## config.mk

```make
export PLATFORM = ihp-sg13g2
export DESIGN_NAME = switch_input_conditioner_flat
export DESIGN_NICKNAME = d
export VERILOG_FILES = /design/src/rtl/io_pkg.sv /design/src/rtl/switch_input_conditioner_if.sv /design/src/rtl/debounce_filter.sv /design/src/rtl/switch_input_conditioner.sv /design/src/flat_wrapper.sv
export SDC_FILE = /design/constraint.sdc
export NUM_CORES = 1
export LEC_CHECK = 0
export BUFFER_PORTS_ARGS = -buffer_cell sg13g2_buf_2
export CELL_PAD_IN_SITES_DETAIL_PLACEMENT = 0
export CELL_PAD_IN_SITES_GLOBAL_PLACEMENT = 1
export CORE_MARGIN = 22
export CORE_UTILIZATION = 46
export CTS_CLUSTER_DIAMETER = 200
export DETAILED_ROUTE_END_ITERATION = 8
export PLACE_DENSITY_LB_ADDON = 0.3
export SKIP_CTS_REPAIR_TIMING = 1
export SYNTH_ARGS = -nofsm -noshare
export SYNTH_HDL_FRONTEND = slang
export SYNTH_SLANG_ARGS = --single-unit
```

## constraint.sdc

```tcl
create_clock -name clock -period 2.2 [get_ports clock]
set_clock_uncertainty 0.05 [all_clocks]
set_input_delay 0.44 -clock clock [delete_from_list [all_inputs] [get_ports clock]]
set_output_delay 0.44 -clock clock [all_outputs]
set_load 0.1 [all_outputs]
```

## src/rtl/io_pkg.sv

```systemverilog
// Shared IO definitions for the switch input conditioner: register map,
// status bit positions and switch vector width.
package io_pkg;

  localparam int SWITCH_WIDTH = 24;

  // IO register select values decoded from io_addr.
  typedef enum logic [1:0] {
    IO_ADDR_SWITCH = 2'd0,
    IO_ADDR_STATUS = 2'd1,
    IO_ADDR_CASE   = 2'd2,
    IO_ADDR_RSVD   = 2'd3
  } io_addr_e;

  // Bit positions inside the STATUS register.
  localparam int STAT_LEVEL = 0;
  localparam int STAT_BUSY  = 1;
  localparam int STAT_RISE  = 2;
  localparam int STAT_FALL  = 3;

endpackage

```

## src/rtl/switch_input_conditioner_if.sv

```systemverilog
// CPU-facing IO read port of the switch input conditioner.
// The master drives the strobe and address; the slave returns registered data.
interface switch_input_conditioner_if;
  logic        io_read_en;
  logic [1:0]  io_addr;
  logic [31:0] io_read_data;

  modport master (output io_read_en, output io_addr, input io_read_data);
  modport slave  (input io_read_en, input io_addr, output io_read_data);
endinterface

```

## src/rtl/debounce_filter.sv

```systemverilog
// Two-flop synchroniser followed by a whole-vector debounce filter.
// A new value is accepted only after it has been seen unchanged for
// DEBOUNCE_CYCLES consecutive cycles; any change restarts the window.
// watch_next_o exposes the next-cycle value of one chosen bit so the
// caller can detect edges on the same clock edge the vector updates.
module debounce_filter #(
  parameter int WIDTH           = 24,
  parameter int DEBOUNCE_CYCLES = 4,
  parameter int WATCH_BIT       = 0
) (
  input  logic             clock,
  input  logic             reset,
  input  logic [WIDTH-1:0] raw_i,
  output logic [WIDTH-1:0] stable_o,
  output logic             busy_o,
  output logic             watch_next_o
);

  localparam int CW = $clog2(DEBOUNCE_CYCLES + 1);
  localparam logic [CW-1:0] CNT_LAST = CW'(DEBOUNCE_CYCLES - 1);

  logic [WIDTH-1:0] s1_q, s2_q, cand_q, stable_q, stable_d;
  logic [CW-1:0]    cnt_q, cnt_d;

  // Window counter and accept decision for the candidate vector.
  always_comb begin
    stable_d = stable_q;
    cnt_d    = '0;
    if (s2_q != cand_q) begin
      cnt_d = '0;
    end else if (cand_q != stable_q) begin
      if (cnt_q == CNT_LAST) begin
        stable_d = cand_q;
        cnt_d    = '0;
      end else begin
        cnt_d = cnt_q + CW'(1);
      end
    end
  end

  // Synchroniser, candidate, counter and accepted-value registers.
  always_ff @(posedge clock) begin
    if (reset) begin
      s1_q     <= '0;
      s2_q     <= '0;
      cand_q   <= '0;
      cnt_q    <= '0;
      stable_q <= '0;
    end else begin
      s1_q     <= raw_i;
      s2_q     <= s1_q;
      cand_q   <= s2_q;
      cnt_q    <= cnt_d;
      stable_q <= stable_d;
    end
  end

  assign stable_o     = stable_q;
  assign busy_o       = (cand_q != stable_q);
  assign watch_next_o = stable_d[WATCH_BIT];

endmodule

```

## src/rtl/switch_input_conditioner.sv

```systemverilog
// Switch input conditioner: debounced board switches, enter-key edge
// flags (read-to-clear) and a three-register IO read port.
// Optional build macro ENTER_FALL_DETECT_EN adds the enter release flag;
// without it the fall flag reads as constant 0.
module switch_input_conditioner
  import io_pkg::*;
#(
  parameter int DEBOUNCE_CYCLES = 1000000,
  parameter int ENTER_BIT       = 20,
  parameter int CASE_MSB        = 23
) (
  input  logic                    clock,
  input  logic                    reset,
  input  logic [SWITCH_WIDTH-1:0] switch_raw,
  switch_input_conditioner_if.slave bus,
  output logic [SWITCH_WIDTH-1:0] switch_stable,
  output logic                    enter_pulse
);

  logic        cnt_busy;
  logic        enter_next;
  logic        enter_rise;
  logic        status_rd;
  logic        enter_pulse_q;
  logic        rise_pending_q;
  logic        fall_pending;
  logic [31:0] rd_data_d, rd_data_q;

  debounce_filter #(
    .WIDTH           (SWITCH_WIDTH),
    .DEBOUNCE_CYCLES (DEBOUNCE_CYCLES),
    .WATCH_BIT       (ENTER_BIT)
  ) u_debounce (
    .clock        (clock),
    .reset        (reset),
    .raw_i        (switch_raw),
    .stable_o     (switch_stable),
    .busy_o       (cnt_busy),
    .watch_next_o (enter_next)
  );

  // Edges are taken on the edge where the debounced enter bit changes.
  assign enter_rise = enter_next & ~switch_stable[ENTER_BIT];
  assign status_rd  = bus.io_read_en && (bus.io_addr == IO_ADDR_STATUS);

  // Enter pulse and rise flag; a new edge wins over a same-edge clear.
  always_ff @(posedge clock) begin
    if (reset) begin
      enter_pulse_q  <= 1'b0;
      rise_pending_q <= 1'b0;
    end else begin
      enter_pulse_q <= enter_rise;
      if (enter_rise) begin
        rise_pending_q <= 1'b1;
      end else if (status_rd) begin
        rise_pending_q <= 1'b0;
      end
    end
  end

`ifdef ENTER_FALL_DETECT_EN
  logic enter_fall;
  logic fall_pending_q;

  assign enter_fall = ~enter_next & switch_stable[ENTER_BIT];

  // Release flag for the release-to-accept protocol; set wins over clear.
  always_ff @(posedge clock) begin
    if (reset) begin
      fall_pending_q <= 1'b0;
    end else if (enter_fall) begin
      fall_pending_q <= 1'b1;
    end else if (status_rd) begin
      fall_pending_q <= 1'b0;
    end
  end

  assign fall_pending = fall_pending_q;
`else
  assign fall_pending = 1'b0;
`endif

  // Read mux; the status word carries flag values from before any clear.
  always_comb begin
    rd_data_d = '0;
    case (bus.io_addr)
      IO_ADDR_SWITCH: rd_data_d = 32'(switch_stable);
      IO_ADDR_STATUS: begin
        rd_data_d[STAT_LEVEL] = switch_stable[ENTER_BIT];
        rd_data_d[STAT_BUSY]  = cnt_busy;
        rd_data_d[STAT_RISE]  = rise_pending_q;
        rd_data_d[STAT_FALL]  = fall_pending;
      end
      IO_ADDR_CASE:   rd_data_d = 32'(switch_stable[CASE_MSB -: 3]);
      default:        rd_data_d = '0;
    endcase
  end

  // Read data register, loaded only on a strobe and held otherwise.
  always_ff @(posedge clock) begin
    if (reset) begin
      rd_data_q <= '0;
    end else if (bus.io_read_en) begin
      rd_data_q <= rd_data_d;
    end
  end

  assign bus.io_read_data = rd_data_q;
  assign enter_pulse      = enter_pulse_q;

endmodule

```

## src/flat_wrapper.sv

```systemverilog
// flat-port wrapper written by rule: the top's interface ports become plain ports
module switch_input_conditioner_flat import io_pkg::*;
#(
  parameter int DEBOUNCE_CYCLES = 1000000,
  parameter int ENTER_BIT       = 20,
  parameter int CASE_MSB        = 23
)
  (clock, reset, switch_raw, switch_stable, enter_pulse, bus_io_read_en, bus_io_addr, bus_io_read_data);
  switch_input_conditioner_if bus_i ();
  input  logic clock;
  input  logic reset;
  input  logic [SWITCH_WIDTH-1:0] switch_raw;
  output logic [SWITCH_WIDTH-1:0] switch_stable;
  output logic enter_pulse;
  input wire logic [$bits(bus_i.io_read_en)-1:0] bus_io_read_en;
  input wire logic [$bits(bus_i.io_addr)-1:0] bus_io_addr;
  output wire logic [$bits(bus_i.io_read_data)-1:0] bus_io_read_data;
  assign bus_i.io_read_en = bus_io_read_en;
  assign bus_i.io_addr = bus_io_addr;
  assign bus_io_read_data = bus_i.io_read_data;
  switch_input_conditioner #(.DEBOUNCE_CYCLES(DEBOUNCE_CYCLES), .ENTER_BIT(ENTER_BIT), .CASE_MSB(CASE_MSB)) u_core (.clock(clock), .reset(reset), .switch_raw(switch_raw), .bus(bus_i), .switch_stable(switch_stable), .enter_pulse(enter_pulse));
endmodule
```

==> impl_metrics.py, run 1 <==
metrics = {
    "clock_network": {
        "clk_root_buffer_cell": "buf_8",
        "cts.sinks": 142,
        "tritoncts": "built",
        "clock_path_buffers": 3,
        "htree_num_levels": 5,
        "clk_latency_ns": 0.37,
        "cts_buffers": 49,
        "path_clk_slew_ns": 0.02,
    },
    "setup_path": {
        "worst_ep_arrival_time_ns": 1.99,
        "critPathKind": "reg -> reg",
        "reg2reg_slack_ns": 0.41,
        "end_kind": "flop",
        "r2r_start": "u_core.u_debounce.cnt_q[0]$_SDFF_PP0_",
        "start_kind": "flop",
        "reg2reg_depth": 7,
        "cp_max_fo": 8,
        "critPathRequiredTime_ns": 2.39,
        "r2r_end": "u_core.u_debounce.stable_o[21]$_SDFFE_PP0P_",
    },
    "floorplanning": {
        "coreArea_sq_um": 23400,
        "die_height_microns": 199,
        "boundaryPins": 86,
        "start_util": 0.473,
        "num_rows": 40,
        "taps": 0,
        "die_w_microns": 199,
        "dieArea_sq_um": 39700,
    },
    "synth": {
        "netlist_area_sq_um": 11100,
        "ys_ff_latch": 142,
        "synth_ff_type": "dfrbpq_1",
        "synth.area.top_cells": "dfrbpq_1 63%, nor2b_1 9.8%, xnor2_1 5.4%, mux2_1 3.6%, xor2_1 3.4%",
        "postSynthAreaPerCell_sq_um": 20.9,
        "synth_top_area_cell": "dfrbpq_1",
        "ys_seq_area_frac": 0.628,
        "ys_types": 31,
        "syn_inst": 530,
        "netlist.area_leader.share": 0.628,
        "synth_warnings": 1,
        "synth_commonest_cells": "142 x dfrbpq_1, 120 x nor2b_1, 46 x nor2_1",
        "synthMostInstantiatedCell": "dfrbpq_1",
    },
    "routing": {
        "dr_total_vias": 3985,
        "drc_errors": 0,
        "routed_wl_microns": 18400,
        "via_per_inst": 4.88,
        "final_antenna_net_count": 0,
        "wire_per_inst_microns": 22.6,
        "drtIter0Drc": 147,
        "drt_pass1_iterations": 4,
    },
    "sta": {
        "drv_fanout": 1,
        "period_share": 0.814,
        "fin_setup_tns_ns": 0,
        "drv_slew": 0,
        "finalSetupViolCount": 0,
        "tightestPinTransition_ns": 0.519,
        "timing.fmax_ghz": 0.558,
        "slew-limit-headroom": 0.793,
        "hold_viol_final": 0,
        "fin_crit_ns": 1.79,
        "rsz0062_at_grt": "no",
    },
    "job": {
        "maxCapViolCount": 0,
    },
    "grt": {
        "grt_pass1_vias": 4344,
        "grt-ovfl-total": 0,
        "grt_start_max_net_pins": 17,
        "antenna_found_initial": 0,
        "grt_first_pass_wirelength_microns": 29200,
        "grt_usage": 0.0651,
    },
    "placement": {
        "place_inst": 753,
        "dp_hpwl_microns": 14200,
        "gp_congestion": 0.538,
        "io_buffers": 77,
    },
    "cells_and_area": {
        "layout.nets": 833,
        "antenna_cells": 0,
        "drive_above_1_share": 0.169,
        "syn_to_final_growth_pct": 29.7,
        "seq_area_sq_um": 6960,
        "n_fill_cell": 1175,
        "stdcell_count": 816,
        "multi_input_area_sq_um": 3750,
    },
    "worst_hold_path": {
        "min_from": "switch_raw[6]",
        "hold_path_class": "in -> reg",
        "whs_path_depth": 2,
        "holdPathEnd": "u_core.u_debounce.s1_q[6]$_SDFF_PP0_",
    },
    "pwr": {
        "ir_worst_vdd_mv": 6.03,
        "power.leakage_uw": 0.656,
        "p_per_area_nw_per_um2": 477,
    },
    "outcome": {
        "violations": "fanout limit",
        "status": "finished, violations left",
    },
}
==> cell families (layout without fill, tap and decap cells) <==
kind of cell              count (synthesis)  in the layout  synth area share
muxes                                    26             26            0.0432
xor gates and xnor gates                 67             67            0.0878
AOI/OAI and AO/OA                        28             28            0.0273
buffers and inverters                    44            182            0.0323
DFF                                     142            142             0.628
and+or+nand+nor                         221            221             0.180
other                                     2            150           0.00131
==> critical path, stage by stage (launching register included) <==
cell and delay, ns:
dfrbpq_1 0.23, and4_1 0.23, and3_2 0.18, and4_2 0.19, nand3_1 0.14, nor2_2 0.20, buf_1 0.25, mux2_1 0.21
==> sequential cells by signal, summed over array words and instances, names as in the netlist <==
name                        count
u_core.u_debounce.cand_q       24
u_core.u_debounce.stable_o     24
u_core.enter_pulse              1
u_core.u_debounce.cnt_q        20
u_core.rise_pending_q           1
u_core.u_debounce.s2_q         24
u_core.bus.io_read_data        24
u_core.u_debounce.s1_q         24
==> power by group <==
group	internal, uW	switching, uW
clock network	2170	899
registers	3560	18.0
logic	73.3	131
==> final cells by class <==
| class | count | area share |
|---|---|---|
| clock buffer | 49 | 0.105 |
| clock inverter | 14 | 0.00530 |
| tie | 150 | 0.0758 |
| sequential | 142 | 0.484 |
| multi-input combinational | 342 | 0.261 |
| timing repair buffer | 112 | 0.0663 |
| inverter | 7 | 0.00265 |
==> routing by layer <==
layer / share of wire / track usage / routed length, microns / vias up
Metal4: 0.018 / 0.00136 / 325 / 2
Metal5: 0.00022 / 0 / 4 / -
Metal1: - / - / - / 2268
Metal3: 0.47 / 0.108 / 8620 / 43
Metal2: 0.51 / 0.157 / 9450 / 1672
==> worst max-delay path by stage <==
stage,start,to,depth (start not counted)
detailed placement,u_core.u_debounce.cnt_q[0]$_SDFF_PP0_,u_core.u_debounce.stable_o[21]$_SDFFE_PP0P_,7
floorplan,u_core.u_debounce.stable_o[20]$_SDFF_PP0_,u_core.u_debounce.stable_o[10]$_SDFFE_PP0P_,7
CTS,u_core.u_debounce.cnt_q[0]$_SDFF_PP0_,u_core.u_debounce.stable_o[10]$_SDFFE_PP0P_,7
global placement,u_core.u_debounce.cnt_q[0]$_SDFF_PP0_,u_core.u_debounce.stable_o[17]$_SDFFE_PP0P_,7
finish,u_core.u_debounce.cnt_q[0]$_SDFF_PP0_,u_core.u_debounce.stable_o[21]$_SDFFE_PP0P_,7
global route,u_core.u_debounce.cnt_q[0]$_SDFF_PP0_,u_core.u_debounce.stable_o[21]$_SDFFE_PP0P_,7
==> cells in the final DEF (no fill, tap or decap), drive strengths merged <==
| cell | n |
|---|---|
| nor2b | 120 |
| a221oi | 2 |
| xor2 | 26 |
| nor4 | 8 |
| and4 | 2 |
| nand2 | 11 |
| tiehi | 142 |
| mux2 | 26 |
| nor2 | 48 |
| a21oi | 3 |
| xnor2 | 41 |
| nor3 | 6 |
| a22oi | 21 |
| dfrbpq | 142 |
| inv | 21 |
| tielo | 8 |
| and3 | 1 |
| nand3 | 4 |
| nand4 | 15 |
| and2 | 2 |
| o21ai | 2 |
| nand2b | 3 |
| buf | 161 |
| or4 | 1 |
==> per-stage QoR <==
| stage | instance area, sq um | setup slack, ns | hold slack (ns) | power [uW] | utilization |
|---|---|---|---|---|---|
| 2_1_floorplan | 12200 | 0.573 | 0.196 | 3750 | - |
| 3_3_place_gp | 12800 | 0.485 | 0.199 | 3800 | 0.546 |
| 3_5_place_dp | 12800 | 0.423 | 0.199 | 3800 | 0.546 |
| 4_1_cts | 14400 | 0.417 | 0.151 | 6890 | 0.613 |
| 5_1_grt | 14400 | 0.284 | 0.143 | 7050 | 0.613 |
| 6_report | 14400 | 0.409 | 0.176 | 6850 | 0.613 |
No activity file was read; power rests on OpenSTA's default activity.
==> run 2: changes to the inputs <==
==> constraint.sdc (replaced) <==
create_clock -name clock -period 1.8 [get_ports clock]
set_clock_uncertainty 0.05 [all_clocks]
set_input_delay 0.36 -clock clock [delete_from_list [all_inputs] [get_ports clock]]
set_output_delay 0.36 -clock clock [all_outputs]
set_load 0.1 [all_outputs]
==> run 2 against run 1 <==
Compared with the run above: the flow still finishes with violations (fanout limit); worst setup slack lost 0.24 ns; highest routed layer unchanged; core utilization increased by 0.73 points; routed wire length grew 0.80%; largest cell class unchanged.
==> impl_metrics.py, run 2 (synthesis results as in run 1) <==
metrics = {
    "sta": {
        "tightestPinTransition_ns": 0.531,
        "fin_crit_ns": 1.63,
        "slew-limit-headroom": 0.788,
        "fin_setup_tns_ns": 0,
        "period_share": 0.906,
        "hold_viol_final": 0,
        "timing.fmax_ghz": 0.613,
        "drv_slew": 0,
        "finalSetupViolCount": 0,
        "drv_fanout": 1,
        "rsz0062_at_grt": "no",
    },
    "pwr": {
        "power.leakage_uw": 0.645,
        "p_per_area_nw_per_um2": 576,
        "ir_worst_vdd_mv": 4.87,
    },
    "clock_network": {
        "clock_path_buffers": 3,
        "cts_buffers": 49,
        "path_clk_slew_ns": 0.02,
        "clk_root_buffer_cell": "buf_8",
        "tritoncts": "built",
        "cts.sinks": 142,
        "clk_latency_ns": 0.37,
        "htree_num_levels": 5,
    },
    "setup_path": {
        "worst_ep_arrival_time_ns": 1.83,
        "start_kind": "flop",
        "r2r_end": "u_core.u_debounce.stable_o[22]$_SDFFE_PP0P_",
        "cp_max_fo": 8,
        "critPathKind": "reg -> reg",
        "end_kind": "flop",
        "reg2reg_slack_ns": 0.17,
        "critPathRequiredTime_ns": 1.99,
        "r2r_start": "u_core.u_debounce.cnt_q[0]$_SDFF_PP0_",
        "reg2reg_depth": 8,
    },
    "routing": {
        "routed_wl_microns": 18600,
        "final_antenna_net_count": 0,
        "wire_per_inst_microns": 22.3,
        "dr_total_vias": 4076,
        "drc_errors": 0,
        "drtIter0Drc": 159,
        "drt_pass1_iterations": 5,
        "via_per_inst": 4.90,
    },
    "outcome": {
        "violations": "fanout limit",
        "status": "finished, violations left",
    },
    "worst_hold_path": {
        "whs_path_depth": 2,
        "holdPathEnd": "u_core.u_debounce.s1_q[22]$_SDFF_PP0_",
        "hold_path_class": "in -> reg",
        "min_from": "switch_raw[22]",
    },
    "floorplanning": {
        "start_util": 0.473,
        "taps": 0,
        "die_height_microns": 199,
        "die_w_microns": 199,
        "num_rows": 40,
        "boundaryPins": 86,
        "coreArea_sq_um": 23400,
        "dieArea_sq_um": 39700,
    },
    "cells_and_area": {
        "layout.nets": 848,
        "final_cell_mix": "142 x dfrbpq_1, 142 x tiehi, 120 x nor2b_1",
        "stdcell_area_sq_um": 14500,
        "syn_to_final_growth_pct": 31.2,
        "antenna_cells": 0,
        "drive_above_1_share": 0.174,
    },
    "grt": {
        "grt_start_max_net_pins": 17,
        "grt_usage": 0.0650,
        "grt_pass1_vias": 4433,
        "antenna_found_initial": 0,
        "grt_first_pass_wirelength_microns": 29200,
        "grt-ovfl-total": 0,
    },
    "job": {
        "maxCapViolCount": 0,
    },
    "placement": {
        "io_buffers": 77,
        "dp_hpwl_microns": 14500,
        "postPlaceCellArea_sq_um": 12900,
        "gp_congestion": 0.536,
    },
}
==> run 2: how the worst max path moves through the flow <==
stage	startpoint	to	depth (start not counted)
after floorplan	u_core.u_debounce.stable_o[20]$_SDFF_PP0_	u_core.u_debounce.stable_o[10]$_SDFFE_PP0P_	7
after global placement	u_core.u_debounce.stable_o[18]$_SDFFE_PP0P_	u_core.u_debounce.cnt_q[19]$_SDFF_PP0_	7
after detailed placement	u_core.u_debounce.cnt_q[0]$_SDFF_PP0_	u_core.u_debounce.stable_o[10]$_SDFFE_PP0P_	7
after CTS	u_core.u_debounce.cnt_q[0]$_SDFF_PP0_	u_core.u_debounce.stable_o[22]$_SDFFE_PP0P_	7
after global routing	u_core.u_debounce.cnt_q[0]$_SDFF_PP0_	u_core.u_debounce.stable_o[4]$_SDFFE_PP0P_	8
final	u_core.u_debounce.cnt_q[0]$_SDFF_PP0_	u_core.u_debounce.stable_o[22]$_SDFFE_PP0P_	8
==> run 2: layout make-up <==
| class | count | area, sq um |
|---|---|---|
| fill | 1198 | 8900 |
| sequential | 142 | 6960 |
| multi-input combinational | 342 | 3760 |
| clock buffer | 49 | 1500 |
| timing repair buffer | 127 | 1120 |
| tie | 150 | 1090 |
| clock inverter | 14 | 76.2 |
| inverter | 7 | 38.1 |
==> run 2: stage by stage <==
step                      setup slack [ns]  total power (uW)  std cells  hold WS, ns   util
final                                0.169              8370        831       0.0962  0.620
after global routing                0.0508              8630        831       0.0547  0.620
after CTS                           0.0773              8430        828       0.0763  0.618
after detailed placement            0.0959              4650        765        0.198  0.551
after global placement               0.149              4650        765        0.198  0.551
after floorplan                      0.173              4580        678        0.196      -
==> run 2: where the power goes <==
group          switching [uW]  internal [uW]  total [uW]
Combinational             160           93.7         254
Sequential               21.8           4350        4370
Clock                    1100           2650        3750
==> run 2: critical path, stage by stage (launching register included) <==
cell and delay, ns:
dfrbpq_1 0.22, and4_1 0.24, and3_2 0.19, and4_2 0.19, nand3_1 0.13, nor2_2 0.10
buf_8 0.10, buf_1 0.11, mux2_1 0.18
==> run 2: layer usage <==
metal / wire, microns / vias up / global-route usage
Metal1: - / 2295 / -
Metal2: 9580 / 1741 / 0.157
Metal3: 8750 / 38 / 0.108
Metal4: 223 / 2 / 0
Metal5: 2 / - / 0
==> run 3: changes to the inputs <==
--- a/config.mk
+++ b/config.mk
@@ -5,6 +5,7 @@
 export SDC_FILE = /design/constraint.sdc
 export NUM_CORES = 1
 export LEC_CHECK = 0
+export ABC_AREA = 1
 export BUFFER_PORTS_ARGS = -buffer_cell sg13g2_buf_2
 export CELL_PAD_IN_SITES_DETAIL_PLACEMENT = 0
 export CELL_PAD_IN_SITES_GLOBAL_PLACEMENT = 1
==> run 3 against run 2 <==
Compared with the run above: the flow still finishes with violations (fanout limit); non-clock buffer count grew 6; global-route usage is essentially flat; worst hold slack is essentially flat; critical path type unchanged; largest cell class unchanged; largest power group unchanged.
==> impl_metrics.py, run 3 <==
metrics = {
    "outcome": {
        "status": "finished, violations left",
        "violations": "fanout limit",
    },
    "synth": {
        "synth_compound_area_frac": 0.0909,
        "synth_top_area_cell": "dfrbpq_1",
        "ys_ff_latch": 142,
        "netlist.area_leader.share": 0.636,
        "synthXorXnorAreaFrac": 0.0491,
        "muxShareOfSynthArea": 0,
        "synth_comb_area_leader": "simple AND/OR/NAND/NOR gates",
        "syn_inst": 594,
        "synth_warnings": 1,
        "postSynthAreaPerCell_sq_um": 18.4,
        "synth_ff_type": "dfrbpq_1",
        "synthMostInstantiatedCell": "dfrbpq_1",
        "synthSimpleGateAreaFrac": 0.169,
        "synth_commonest_cells": "142 x dfrbpq_1, 64 x nor2b_1, 61 x inv_1",
        "synth.area.top_cells": "dfrbpq_1 64%, nor2b_1 5.3%, a21oi_1 4.3%, o21ai_1 3.8%, inv_1 3.0%",
        "ys_seq_area_frac": 0.636,
        "ys_types": 25,
        "netlist_area_sq_um": 10900,
    },
    "sta": {
        "drv_fanout": 1,
        "fin_crit_ns": 1.79,
        "slew-limit-headroom": 0.864,
        "finalSetupViolCount": 0,
        "hold-worst-slack_ns": 0.0958,
        "timing.fmax_ghz": 0.559,
        "drv_slew": 0,
        "rsz0062_at_grt": "yes",
        "hold_viol_final": 0,
        "period_share": 0.994,
        "tightestPinTransition_ns": 0.340,
    },
    "cells_and_area": {
        "fin_util": 0.623,
        "final_cell_mix": "142 x tiehi, 140 x dfrbpq_1, 80 x buf_2",
        "n_fill_cell": 1187,
        "syn_to_final_growth_pct": 32.7,
        "stdcell_area_sq_um": 14500,
        "seq_area_sq_um": 6960,
        "multi_input_area_sq_um": 3390,
        "final_common_cell": "tiehi",
        "layout.nets": 920,
        "antenna_cells": 0,
        "drive_above_1_share": 0.163,
    },
    "pwr": {
        "ir_worst_vdd_mv": 9.08,
        "p_per_area_nw_per_um2": 585,
        "power.leakage_uw": 0.637,
    },
    "placement": {
        "io_buffers": 77,
        "postPlaceCellArea_sq_um": 12800,
        "dp_hpwl_microns": 14600,
        "gp_congestion": 0.533,
    },
    "setup_path": {
        "cp_max_fo": 4,
        "critPathRequiredTime_ns": 2.00,
        "slowest_stage": "nand4_1",
        "start_kind": "flop",
        "end_kind": "flop",
        "crit_chain": "nand3_1, nor3_2, nand4_1, nor3_2, nand4_1, nor3_2, buf_1, nand2_2, nor2_2, nand3_1, nor2b_2",
        "worst_ep_arrival_time_ns": 1.99,
        "critPathKind": "reg -> reg",
        "max_stage_delay_ns": 0.20,
        "crit_top_cell": "nor3_2",
    },
    "grt": {
        "grt_first_pass_wirelength_microns": 29500,
        "antenna_found_initial": 0,
        "grt_usage": 0.0654,
        "grt_start_max_net_pins": 17,
        "grt_pass1_vias": 4732,
        "grt-ovfl-total": 0,
    },
    "routing": {
        "final_antenna_net_count": 0,
        "drt_pass1_iterations": 4,
        "wire_per_inst_microns": 21.0,
        "via_per_inst": 5.11,
        "drtIter0Drc": 208,
        "dr_total_vias": 4616,
        "drc_errors": 0,
        "routed_wl_microns": 19000,
    },
    "floorplanning": {
        "num_rows": 40,
        "die_height_microns": 198,
        "taps": 0,
        "start_util": 0.469,
        "boundaryPins": 86,
        "die_w_microns": 198,
        "dieArea_sq_um": 39300,
        "coreArea_sq_um": 23300,
    },
    "clock_network": {
        "clk_root_buffer_cell": "buf_8",
        "cts.sinks": 142,
        "clk_latency_ns": 0.37,
        "path_clk_slew_ns": 0.03,
        "cts_buffers": 49,
        "clock_path_buffers": 3,
        "htree_num_levels": 5,
        "tritoncts": "built",
    },
    "job": {
        "maxCapViolCount": 0,
    },
    "worst_hold_path": {
        "hold_path_class": "in -> reg",
    },
}
[run 3: cell count changes after synthesis, moves of 14 or more]
cell     previous run  this run
nor2b_1           120        64
inv_1               7        61
a21oi_1             3        52
o21ai_1             2        46
nand2_1            11        42
mux2_1             22         0
xnor2_1            41        21
a22oi_1            21         7
nor3_1              5        19
[run 3: layout make-up]
type,instances,area share
Clock buffer,49,0.104
Clock inverter,14,0.00525
Tie cell,150,0.0750
Multi-Input combinational cell,354,0.234
Timing Repair Buffer,133,0.0799
Sequential cell,142,0.480
Inverter,61,0.0229
[run 3: metal layers]
layer | wire length (microns) | part of all wire | vias to the layer above | global-route usage
Metal2 | 9520 | 0.50 | 2017 | 0.156
Metal3 | 8850 | 0.47 | 92 | 0.110
Metal1 | - | - | 2507 | -
Metal5 | 0 | 0 | - | 0
Metal4 | 628 | 0.033 | 0 | 0.00114
[run 3: worst max-delay path, delay by kind of cell, from the launching register on]
| kind | cells | cell delay (ns) |
|---|---|---|
| flops | 1 | 0.19 |
| buf+inv | 1 | 0.12 |
| simple gates | 10 | 1.32 |
[run 3: kinds of logic after synthesis]
family	after synthesis
AOI/OAI and AO/OA	107
xor gates and xnor gates	37
buffers and inverters	96
DFF	142
other	2
and+or+nand+nor	210
[run 3: report_power, final]
group | switching (uW) | total [uW] | internal, uW
combinational | 238 | 338 | 99.8
clock | 1110 | 3760 | 2650
sequential | 28.7 | 4390 | 4370
total | 1380 | 8500 | 7120
[run 3: final timing paths]
kind,start,to,slack [ns],cells past startpoint
setup reg to reg,u_core.u_debounce.cnt_q[1]$_SDFF_PP0_,u_core.u_debounce.cnt_q[19]$_SDFF_PP0_,0.01,11
hold / removal,switch_raw[8],u_core.u_debounce.s1_q[8]$_SDFF_PP0_,0.1,2
setup / recovery,u_core.u_debounce.cnt_q[1]$_SDFF_PP0_,u_core.u_debounce.cnt_q[19]$_SDFF_PP0_,0.01,11
hold reg to reg,u_core.u_debounce.s1_q[6]$_SDFF_PP0_,u_core.u_debounce.s2_q[6]$_SDFF_PP0_,0.20,1
[run 3: stage by stage]
stage / total power [uW] / setup slack (ns) / TNS, ns / std cells
CTS: 8530 / -0.0627 / -0.108 / 893
detailed placement: 4760 / -0.0482 / -0.0773 / 830
finish: 8500 / 0.0113 / 0 / 903
global route: 8730 / -0.125 / -0.369 / 903
global placement: 4750 / 0.114 / 0 / 830
floorplan: 4680 / 0.0249 / 0 / 742
